File: src/rtl/pipe_run_ctrl.sv
// Run/step controller for the pipelined core: sequences core reset, gates pipeline
// advance via clk_en and tracks per-stage valid bits so a halt drains everything in flight.
module pipe_run_ctrl #(
  parameter int unsigned NSTAGES    = 5,
  parameter int unsigned CNTW       = 32,
  parameter int unsigned RST_CYCLES = 2,
  parameter int unsigned AUTORUN    = 1
) (
  input  logic               clk,
  input  logic               reset,
  input  logic               cmd_valid,
  input  logic [1:0]         cmd,
  input  logic [CNTW-1:0]    cmd_count,
  output logic               cmd_ready,
  input  logic               halt_req,
  output logic               core_reset,
  output logic               clk_en,
  output logic               issue,
  output logic [NSTAGES-1:0] stage_valid,
  output logic [2:0]         state,
  output logic [CNTW-1:0]    cycles
);

  localparam int unsigned RCW = (RST_CYCLES < 2) ? 1 : $clog2(RST_CYCLES);

  localparam logic [1:0] CMD_RUN  = 2'b01;
  localparam logic [1:0] CMD_STEP = 2'b10;
  localparam logic [1:0] CMD_HALT = 2'b11;

  typedef enum logic [2:0] {
    ST_RESET = 3'd0,
    ST_IDLE  = 3'd1,
    ST_RUN   = 3'd2,
    ST_STEP  = 3'd3,
    ST_DRAIN = 3'd4
  } state_e;

  state_e             state_q, state_d;
  logic [RCW-1:0]     rst_cnt_q, rst_cnt_d;
  logic [CNTW-1:0]    rem_q, rem_d;
  logic [CNTW-1:0]    cycles_q, cycles_d;
  logic [NSTAGES-1:0] sv_q, sv_d;
  logic               core_reset_q, core_reset_d;
  logic               clk_en_q, clk_en_d;
  logic               issue_q, issue_d;
  logic               cmd_ready_q, cmd_ready_d;

  logic               accept_c;
  logic               halt_c;
  logic [NSTAGES-1:0] sv_shift_c;

  // Next-state, counters and next registered outputs
  always_comb begin
    state_d      = state_q;
    rst_cnt_d    = rst_cnt_q;
    rem_d        = rem_q;
    accept_c     = cmd_valid & cmd_ready_q;
    halt_c       = halt_req | (accept_c & (cmd == CMD_HALT));
    sv_shift_c   = (sv_q << 1) | NSTAGES'(issue_q);

    unique case (state_q)
      ST_RESET: begin
        if (rst_cnt_q == RCW'(RST_CYCLES - 1)) begin
          state_d = (AUTORUN != 0) ? ST_RUN : ST_IDLE;
        end else begin
          rst_cnt_d = rst_cnt_q + RCW'(1);
        end
      end
      ST_IDLE: begin
        if (accept_c && cmd == CMD_RUN) begin
          state_d = ST_RUN;
        end else if (accept_c && cmd == CMD_STEP) begin
          state_d = ST_STEP;
          rem_d   = (cmd_count == '0) ? CNTW'(1) : cmd_count;
        end
      end
      ST_RUN: begin
        if (halt_c) state_d = ST_DRAIN;
      end
      ST_STEP: begin
        rem_d = rem_q - CNTW'(1);
        // A halt outranks step completion on the same edge
        if (halt_c) begin
          state_d = ST_DRAIN;
        end else if (rem_q == CNTW'(1)) begin
          state_d = ST_IDLE;
        end
      end
      ST_DRAIN: begin
        if (sv_shift_c == '0) state_d = ST_IDLE;
      end
      default: state_d = ST_RESET;
    endcase

    core_reset_d = (state_d == ST_RESET);
    clk_en_d     = (state_d == ST_RUN) || (state_d == ST_STEP) || (state_d == ST_DRAIN);
    issue_d      = (state_d == ST_RUN) || (state_d == ST_STEP);
    cmd_ready_d  = (state_d == ST_IDLE) || (state_d == ST_RUN) || (state_d == ST_STEP);
    sv_d         = clk_en_q ? sv_shift_c : sv_q;
    cycles_d     = clk_en_q ? cycles_q + CNTW'(1) : cycles_q;
  end

  always_ff @(posedge clk or negedge reset) begin
    if (!reset) begin
      state_q      <= ST_RESET;
      rst_cnt_q    <= '0;
      rem_q        <= '0;
      cycles_q     <= '0;
      sv_q         <= '0;
      core_reset_q <= 1'b1;
      clk_en_q     <= 1'b0;
      issue_q      <= 1'b0;
      cmd_ready_q  <= 1'b0;
    end else begin
      state_q      <= state_d;
      rst_cnt_q    <= rst_cnt_d;
      rem_q        <= rem_d;
      cycles_q     <= cycles_d;
      sv_q         <= sv_d;
      core_reset_q <= core_reset_d;
      clk_en_q     <= clk_en_d;
      issue_q      <= issue_d;
      cmd_ready_q  <= cmd_ready_d;
    end
  end

  assign state       = state_q;
  assign core_reset  = core_reset_q;
  assign clk_en      = clk_en_q;
  assign issue       = issue_q;
  assign cmd_ready   = cmd_ready_q;
  assign stage_valid = sv_q;
  assign cycles      = cycles_q;

endmodule
File: config.mk
export PLATFORM = asap7
export DESIGN_NAME = pipe_run_ctrl
export DESIGN_NICKNAME = d
export VERILOG_FILES = /design/src/rtl/pipe_run_ctrl.sv
export SDC_FILE = /design/constraint.sdc
export NUM_CORES = 1
export LEC_CHECK = 0
export BUFFER_PORTS_ARGS = -buffer_cell BUFx4_ASAP7_75t_R
export CAP_MARGIN = 20
export CELL_PAD_IN_SITES_DETAIL_PLACEMENT = 2
export CELL_PAD_IN_SITES_GLOBAL_PLACEMENT = 2
export CORE_UTILIZATION = 38
export CORNER = BC
export CTS_CLUSTER_DIAMETER = 40
export DETAILED_ROUTE_END_ITERATION = 16
export PLACE_DENSITY_LB_ADDON = 0.1
export SLEW_MARGIN = 20
export SYNTH_ARGS = -nofsm -noshare
export SYNTH_HDL_FRONTEND = slang
export SYNTH_SLANG_ARGS = --single-unit
File: constraint.sdc
# times in ps, capacitances in fF
create_clock -name clk -period 260 [get_ports clk]
set_input_delay 39 -clock clk [delete_from_list [all_inputs] [get_ports clk]]
set_output_delay 39 -clock clk [all_outputs]
set_load 1 [all_outputs]
==> results of run 1 <==
==> path summary, 6_finish.rpt <==
kind / from / slack (ps) / to / cells past startpoint
max: cycles[2] / 10 / cycles[15] / 6
min: cmd_count[3] / 8 / rem_q[3] / 3
max reg2reg: cycles[2] / 10 / cycles[15] / 6
min reg2reg: rem_q[7] / 39 / rem_q[7] / 1
max in group asynchronous: reset / 172 / cycles[5] / 3
min in group asynchronous: reset / 10 / cycles[13] / 2
==> power groups by stage <==
| stage | clock network, mW | logic (mW) | registers, mW |
|---|---|---|---|
| after floorplan | 0 | 0.294 | 0.500 |
| final | 0.296 | 0.449 | 0.500 |
| after global placement | 0 | 0.446 | 0.507 |
| after global routing | 0.313 | 0.471 | 0.505 |
| after detailed placement | 0 | 0.452 | 0.509 |
| after CTS | 0.301 | 0.453 | 0.500 |
==> worst min-delay path: cells and delay by family <==
family / cells / cell delay [ps]
buf+inv: 1 / 16
compound gates: 2 / 14
==> registers in the layout (all words and copies together), names as in the netlist <==
signal       cells
state            3
cmd_ready        1
rem_q           32
cycles          32
rst_cnt_q        1
stage_valid      5
clk_en           1
core_reset       1
==> layout make-up <==
class,instances,area share [%]
tie,76,4.247
multi-input combinational,256,36.29
sequential,76,36.81
inverter,75,4.192
clock buffer,11,1.565
tap,94,3.502
timing repair buffer,99,12.85
clock inverter,5,0.5402
==> repair_timing <==
action                                  4_1_cts  5_1_grt
hold buffers                                  0        1
endpoints found under the hold margin         0        2
endpoints found under the setup margin        0        0
==> cells in the final DEF, fill, tap and decap left out, types with 6 or more instances in the layout <==
cell type    netlist  final
BUFx4              0     90
DFFASRHQNx1       76     76
TIEHIx1            1     76
INVx1             75     75
OAI21x1           22     22
OR3x1             20     20
AND2x2            20     20
AO21x1            20     20
OR4x1             19     19
AND4x1            17     17
AND3x1            16     16
XNOR2x2           15     15
BUFx3              0     13
NAND2x1           12     12
AO32x1            10     10
OR2x2             10     10
AND5x1             9      9
OA21x2             9      9
AO221x1            9      9
AOI21x1            8      8
OR5x1              7      7
NOR2x1             6      6
==> metrics by stage <==
step / hold WS [ps] / instance area (um^2) / power [mW] / std cells / utilization, %
2_1_floorplan: 13.21 / 65.35 / 0.7940 / 503 / -
3_3_place_gp: 39.14 / 76.55 / 0.9528 / 675 / 47.33
3_5_place_dp: 39.10 / 76.55 / 0.9609 / 675 / 47.33
4_1_cts: 5.100 / 78.19 / 1.254 / 691 / 48.35
5_1_grt: 6.131 / 78.27 / 1.288 / 692 / 48.40
6_report: 7.884 / 78.27 / 1.245 / 692 / 48.40
==> logic make-up after synthesis <==
family	Yosys count	synth area share [%]
compound gates	97	18.93
flops	76	46.42
other cells	1	0.07047
simple gates	137	21.02
xor+xnor	22	5.802
buf+inv	95	7.752
==> per-layer routing <==
metal  routed length [um]  share of wire [%]  up-vias
M1                      -                  -     1762
M3                    760                 51      198
M7                      0                  0        -
M5                     54                3.6        0
M4                     83                5.6       52
M6                      0                  0        0
M2                    591                 40     2758
==> run summary, run 1 <==
GR M2 Demand/Resource -> 18.78%
synthesized flop and latch total -> 76
most common cell in the netlist -> DFFASRHQNx1
Starting Density -> 38.38%
Synth Flop Type -> DFFASRHQNx1
Final WS setup -> 10.46 ps
min Tclk post-route -> 249.5 ps
Worst-Skew Late Latency -> 49 ps
largest net degree at the start of global routing -> 53
Hold Vio Cnt, Final -> 0
Final period util -> 95.98%
Clock power frac -> 23.8%
Unique masters post-synth -> 32
Worst path top cell family by delay -> simple AND/OR/NAND/NOR gates
Reg power frac -> 40.2%
CTS Buffer Depth -> 2
Synth area leaders -> DFFASRHQNx1 46%, INVx1 5.3%, OAI21x1 4.1%
M3 usage -> 18.03%
final slew viol count -> 0
min-delay worst type -> input port to flip-flop
setup TNS -> 0 ps
number of global-route vias before repair -> 4,788
critical path data required time -> 296 ps
post-CTS setup buffers -> 0
final setup fails -> 0
type of origin of the critical path -> flip-flop
Post-layout nets -> 631
DIE AREA -> 218.4 um^2
post-place setup slack -> 12.77 ps
HPWL Detailed -> 1143 um
RSZ-0062 raised after global routing -> false
global route total overflow -> 0
DRC -> 0
Gate Count Post-Synth -> 428
Clock Skews -> 3.545 ps
LEAKAGE -> 42.12 nW
Crit. End Element -> flip-flop
Peak VDD IR -> 5.074 mV
Worst slew margin -> 61.33%
FF/Latch Area -> 28.81 um^2
cell internal pwr -> 0.8045 mW
post-synth top area share -> 46.42%
multi-input logic area -> 28.40 um^2
Num Clock Sinks -> 76
CP dominant cell by count -> OR5x1
die span in x -> 14.78 um
detailed-route wire length -> 1490 um
status -> finished, final reports clean
logic gate share of total power -> 36.1%
asr flop ratio synth -> 100.0%
Pwr Density -> 15,910 nW/um^2
M4 usage -> 2.049%
I/O Buffers -> 81
switching share of power -> 35.39%
Clock transition at path regs -> 20 ps
TritonCTS buffer count -> 9
Max-Cap Viols -> 0
drt first pass iters -> 4
all-layer global routing usage -> 8.616%
chip height -> 14.78 um
grt peak-use layer -> M2
fmax -> 4007 MHz
diode count -> 0
Placeable Area -> 161.7 um^2
crit path kind -> flip-flop to flip-flop
crit-path max FO -> 9
most frequent cells after synthesis -> 76 x DFFASRHQNx1, 75 x INVx1, 22 x OAI21x1
slowest library cell on the worst path -> OR5x1
# IOs -> 82
Fill cells -> 1,104
area of the mapped netlist -> 62.07 um^2
CTS resizes -> 0
initial DRC count -> 133
H-Tree Depth -> 3
synthesized area per cell -> 0.1450 um^2
CP bufs+invs -> 1
Tightest Pin Transition -> 123.7 ps
switching power total -> 0.4407 mW
P&R area growth vs syn -> 26.10%
via-per-instance ratio -> 6.893
share of layout cells above drive strength 1 -> 30.10%
synth warn -> 1
routed len/inst -> 2.153 um
leading area contributor after synthesis -> DFFASRHQNx1
Rows -> 47
Routed Antenna Nets -> 0
first-pass GRT wire length -> 2371 um
routed via count -> 4,770
worst-path cell chain -> OR5x1, OR5x1, OR5x1, BUFx3, OAI21x1, AND2x2
CTS tree -> done
CTS root buf -> BUFx4
data arrival time of the worst path -> 285 ps
Crit path largest cell delay -> 56 ps
GPL Wtd Cong -> 0.5530
register area share after synthesis -> 46.42%
(Power assumes the default switching activity.)
==> inputs of run 2 (changes only) <==
Settings changed: PLACE_DENSITY set to 0.83, PLACE_DENSITY_LB_ADDON 0.1 to unset.
==> run summary, run 2 (same netlist as run 1, synthesis figures left out) <==
DIE AREA -> 218.4 um^2 (unchanged)
drt first pass iters -> 4 (unchanged)
post-CTS setup buffers -> 0 (unchanged)
Fill cells -> 1,059 (-4.1%)
Final period util -> 96.00% (about the same)
most frequent cells in the layout -> 90 x BUFx4, 76 x DFFASRHQNx1, 76 x TIEHIx1, 75 x INVx1, 22 x OAI21x1
FF-to-FF setup slack -> 10 ps (about the same)
Routed Antenna Nets -> 0 (unchanged)
GPL Wtd Cong -> 0.5462 (-1.2%)
Worst slew margin -> 51.92% (-9.4 points)
diode count -> 0 (unchanged)
CTS root buf -> BUFx4
Crit path largest cell delay -> 59 ps (+3 ps)
M2 wire length -> 562 um (-4.9%)
routed len/inst -> 2.165 um (+0.57%)
CTS Buffer Depth -> 2 (unchanged)
FF/Latch Area -> 28.81 um^2 (unchanged)
chip height -> 14.78 um (unchanged)
most common cell after layout, fill and taps aside -> BUFx4
slowest library cell on the worst path -> OR5x1
Worst-Skew Late Latency -> 49 ps (about the same)
Hold Vio Cnt, Final -> 0 (unchanged)
via-per-instance ratio -> 6.884 (-0.13%)
largest net degree at the start of global routing -> 68 (+28%)
data arrival time of the worst path -> 283 ps (-2 ps)
Num Clock Sinks -> 76 (unchanged)
final slew viol count -> 0 (unchanged)
share of layout cells above drive strength 1 -> 29.75% (-0.35 points)
Placeable Area -> 161.7 um^2 (unchanged)
multi-input logic area -> 28.40 um^2 (unchanged)
detailed-route wire length -> 1492 um (+0.13%)
setup TNS -> 0 ps (unchanged)
crit path kind -> flip-flop to flip-flop
CP dominant cell by count -> OR5x1
first-pass GRT wire length -> 2368 um (-0.13%)
LEAKAGE -> 41.56 nW (-1.3%)
CTS resizes -> 0 (unchanged)
all-layer global routing usage -> 8.587% (-0.029 points)
crit-path max FO -> 10 (+1)
R2R cell count -> 5 (-1)
Pwr Density -> 16,050 nW/um^2 (+0.85%)
Placed Area -> 76.20 um^2 (-0.46%)
status -> finished, final reports clean
number of global-route vias before repair -> 4,791 (+0.063%)
Rows -> 47 (unchanged)
Hold Slack -> 7.781 ps (-0.1036 ps)
dpl cells -> 673 (-0.30%)
P&R area growth vs syn -> 25.51%
die span in x -> 14.78 um (unchanged)
Starting Density -> 38.38% (unchanged)
Peak VDD IR -> 4.779 mV (-5.8%)
reg-to-reg startpoint -> cycles[2]
end of the worst register-to-register path -> cycles[17]
H-Tree Depth -> 3 (unchanged)
RSZ-0062 raised after global routing -> false
routed via count -> 4,743 (-0.57%)
type of origin of the critical path -> flip-flop
CTS tree -> done
DRC -> 0 (unchanged)
final setup fails -> 0 (unchanged)
Post-layout nets -> 628 (-0.48%)
worst-path cell chain -> OR5x1, OR5x1, OR5x1, OR4x1, XNOR2x1
wire length on M4 -> 104 um (+25%)
initial DRC count -> 142 (+6.8%)
Tightest Pin Transition -> 153.8 ps (+30.11 ps)
Max-Cap Viols -> 0 (unchanged)
min-delay worst type -> input port to asynchronous set/reset pin
Non-Filler Instances -> 689 (-0.43%)
Crit. End Element -> flip-flop
M3 Routed Length -> 771 um (+1.4%)
critical path data required time -> 294 ps (-2 ps)
min Tclk post-route -> 249.6 ps (+0.05350 ps)
TritonCTS buffer count -> 9 (unchanged)
I/O Buffers -> 81 (unchanged)
Clock Skews -> 4.032 ps (+0.4867 ps)
HPWL Detailed -> 1136 um (-0.63%)
global route total overflow -> 0 (unchanged)
Clock transition at path regs -> 20 ps (about the same)
CTS Hold Bufs -> 0 (unchanged)
Final Cell Area -> 77.90 um^2 (-0.47%)
fmax -> 4007 MHz (about the same)
Power, Total -> 1.250 mW (+0.38%)
# IOs -> 82 (unchanged)
## run 2: report_power, final
group / switching, mW / leakage, nW / internal [mW]
registers: 0.0729 / 8.22 / 0.425
clock network: 0.166 / 1.31 / 0.133
logic: 0.198 / 32.0 / 0.255
## run 2: layout make-up
type                    count  area share (%)
well taps                  94           3.519
multi-input cells         256           36.46
tie cells                  76           4.267
inverters                  75           4.211
clock buffers              12           1.722
flip-flops and latches     76           36.98
repair buffers             96           12.37
clock inverters             4          0.4679
## run 2: worst max-delay path by stage
stage	from	end	slack [ps]
CTS	cycles[2]	cycles[17]	11
global route	cycles[2]	cycles[17]	6
detailed placement	cycles[2]	cycles[17]	16
global placement	cycles[2]	cycles[17]	19
floorplan	clk_en	cycles[17]	16
finish	cycles[2]	cycles[17]	10
## run 2: per-stage QoR
stage               util [%]  setup slack (ps)
floorplan                  -             16.21
detailed placement     47.12             15.74
finish                 48.17             10.41
CTS                    48.17             11.11
global route           48.17             5.633
global placement       47.12             19.24
## run 2: worst max-delay path, delay by kind of cell (launching register included)
kind / cells / cell delay (ps)
DFF: 1 / 48
xor gates and xnor gates: 1 / 10
and+or+nand+nor: 4 / 175
## run 2: routing by layer
metal,track usage [%],vias to the layer above,share of wire [%]
M7,0,-,0
M6,0,0,0
M5,2.921,0,3.6
M4,2.086,60,7.0
M3,18.31,223,52
M2,18.42,2706,38
M1,-,1754,-
==> inputs of run 3 (changes only) <==
Settings changed: CORE_UTILIZATION 38 to 39, CTS_BUF_LIST set to BUFx8_ASAP7_75t_R, PLACE_DENSITY 0.83 to 0.84.
==> run summary, run 3 (same netlist as run 1, synthesis figures left out) <==
status -> finished, final reports clean
diode count -> 0 (unchanged)
R2R cell count -> 5 (unchanged)
Crit path largest cell delay -> 59 ps (about the same)
CTS Hold Bufs -> 0 (unchanged)
number of global-route vias before repair -> 4,808 (+0.35%)
M2 wire length -> 553 um (-1.6%)
setup TNS -> 0 ps (unchanged)
Worst path top cell family by delay -> simple AND/OR/NAND/NOR gates
RSZ-0062 raised after global routing -> false
post-CTS setup buffers -> 0 (unchanged)
Max-Cap Viols -> 0 (unchanged)
crit-path max FO -> 10 (unchanged)
initial DRC count -> 100 (-30%)
CTS Buffer Depth -> 2 (unchanged)
drt first pass iters -> 3 (-1)
slowest library cell on the worst path -> OR5x1
Post-layout nets -> 627 (-0.16%)
routed len/inst -> 2.184 um (+0.84%)
CP bufs+invs -> 0 (unchanged)
DIE AREA -> 213.6 um^2 (-2.2%)
CTS resizes -> 0 (unchanged)
first-pass GRT wire length -> 2401 um (+1.4%)
routed via count -> 4,763 (+0.42%)
M3 Routed Length -> 774 um (+0.39%)
# IOs -> 82 (unchanged)
most frequent cells in the layout -> 81 x BUFx4, 76 x INVx1, 76 x DFFASRHQNx1, 76 x TIEHIx1, 22 x OAI21x1
Num Clock Sinks -> 76 (unchanged)
H-Tree Depth -> 3 (unchanged)
fmax -> 4031 MHz (+0.61%)
Pwr Density -> 16,770 nW/um^2 (+4.5%)
CTS tree -> done
min Tclk post-route -> 248.1 ps (-1.506 ps)
chip height -> 14.62 um (-1.1%)
worst-path cell chain -> OR5x1, OR5x1, OR5x1, OR4x1, XNOR2x1
Placeable Area -> 156.3 um^2 (-3.4%)
Starting Density -> 39.72% (+1.3 points)
Worst-Skew Late Latency -> 41 ps (-7 ps)
Worst slew margin -> 45.96% (-6.0 points)
end of the worst register-to-register path -> cycles[17]
global route total overflow -> 0 (unchanged)
crit path kind -> flip-flop to flip-flop
most common cell after layout, fill and taps aside -> BUFx4
Rows -> 46 (-2.1%)
GPL Wtd Cong -> 0.5467 (about the same)
FF-to-FF setup slack -> 12 ps (+2 ps)
die span in x -> 14.62 um (-1.1%)
detailed-route wire length -> 1498 um (+0.40%)
CTS root buf -> BUFx8
final setup fails -> 0 (unchanged)
TritonCTS buffer count -> 9 (unchanged)
wire length on M4 -> 98 um (-5.8%)
Clock transition at path regs -> 13 ps (-7 ps)
final slew viol count -> 0 (unchanged)
all-layer global routing usage -> 8.808% (+0.22 points)
P&R area growth vs syn -> 26.00%
Hold Vio Cnt, Final -> 0 (unchanged)
LEAKAGE -> 41.93 nW (+0.89%)
Clock Skews -> 2.455 ps (-1.577 ps)
DRC -> 0 (unchanged)
Routed Antenna Nets -> 0 (unchanged)
Final period util -> 95.42% (-0.58 points)
min-delay worst type -> input port to asynchronous set/reset pin
Peak VDD IR -> 4.406 mV (-7.8%)
share of layout cells above drive strength 1 -> 29.46% (-0.29 points)
critical path data required time -> 286 ps (-7 ps)
type of origin of the critical path -> flip-flop
Power, Total -> 1.311 mW (+4.9%)
largest net degree at the start of global routing -> 77 (+13%)
data arrival time of the worst path -> 275 ps (-9 ps)
Tightest Pin Transition -> 172.9 ps (+19.08 ps)
reg-to-reg startpoint -> clk_en
via-per-instance ratio -> 6.943 (+0.86%)
HPWL Detailed -> 1156 um (+1.8%)
CP dominant cell by count -> OR5x1
Crit. End Element -> flip-flop
I/O Buffers -> 81 (unchanged)
run 3: cell types whose count changed in the layout (fill, tap and decap cells not counted), sizes merged:
cell	previous run	this run
INV	79	81
BUF	108	105
run 3: per-stage QoR:
| stage | instances | util (%) | hold slack, ps | instance area [um^2] | setup WS, ps |
|---|---|---|---|---|---|
| finish | 686 | 50.05 | 15.87 | 78.21 | 11.92 |
| detailed placement | 670 | 48.63 | 38.66 | 75.99 | 13.93 |
| CTS | 686 | 50.05 | 15.20 | 78.21 | 10.76 |
| global route | 686 | 50.05 | 15.32 | 78.21 | 5.580 |
| global placement | 670 | 48.63 | 38.47 | 75.99 | 18.30 |
| floorplan | 503 | - | 13.21 | 65.35 | 16.21 |
run 3: layout make-up:
cell class | count | area, um^2
fillers | 1017 | 78.06
flip-flops and latches | 76 | 28.81
multi-input cells | 256 | 28.40
repair buffers | 95 | 9.492
tie cells | 76 | 3.324
inverters | 75 | 3.281
well taps | 92 | 2.683
clock buffers | 10 | 1.750
clock inverters | 6 | 0.4666
run 3: worst max-delay path by stage:
| stage | from | to | slack [ps] | depth (start not counted) |
|---|---|---|---|---|
| after global placement | cycles[2] | cycles[17] | 18 | 5 |
| after CTS | cycles[2] | cycles[17] | 11 | 5 |
| after global routing | cycles[2] | cycles[17] | 6 | 5 |
| after detailed placement | cycles[2] | cycles[20] | 14 | 5 |
| after floorplan | clk_en | cycles[17] | 16 | 6 |
| final | clk_en | cycles[17] | 12 | 5 |
run 3: report_power, final:
group | internal [mW] | switching, mW | leakage (nW) | total [mW]
sequential | 0.427 | 0.0733 | 8.22 | 0.500
combinational | 0.255 | 0.197 | 31.9 | 0.452
clock | 0.186 | 0.174 | 1.85 | 0.359
total | 0.868 | 0.444 | 41.9 | 1.31
run 3: per-layer routing:
layer | vias up | GRT usage, % | part of all wire (%)
M1 | 1756 | - | -
M2 | 2717 | 18.37 | 37
M3 | 230 | 18.66 | 52
M4 | 60 | 2.169 | 6.5
M5 | 0 | 3.644 | 4.8
M6 | 0 | 0 | 0
M7 | - | 0 | 0
run 3: worst reg2reg max path, stage delays in order (launching register included):
cell and delay (ps):
DFFASRHQNx1 45, OR5x1 40, OR5x1 41, OR5x1 59
OR4x1 38, XNOR2x1 10
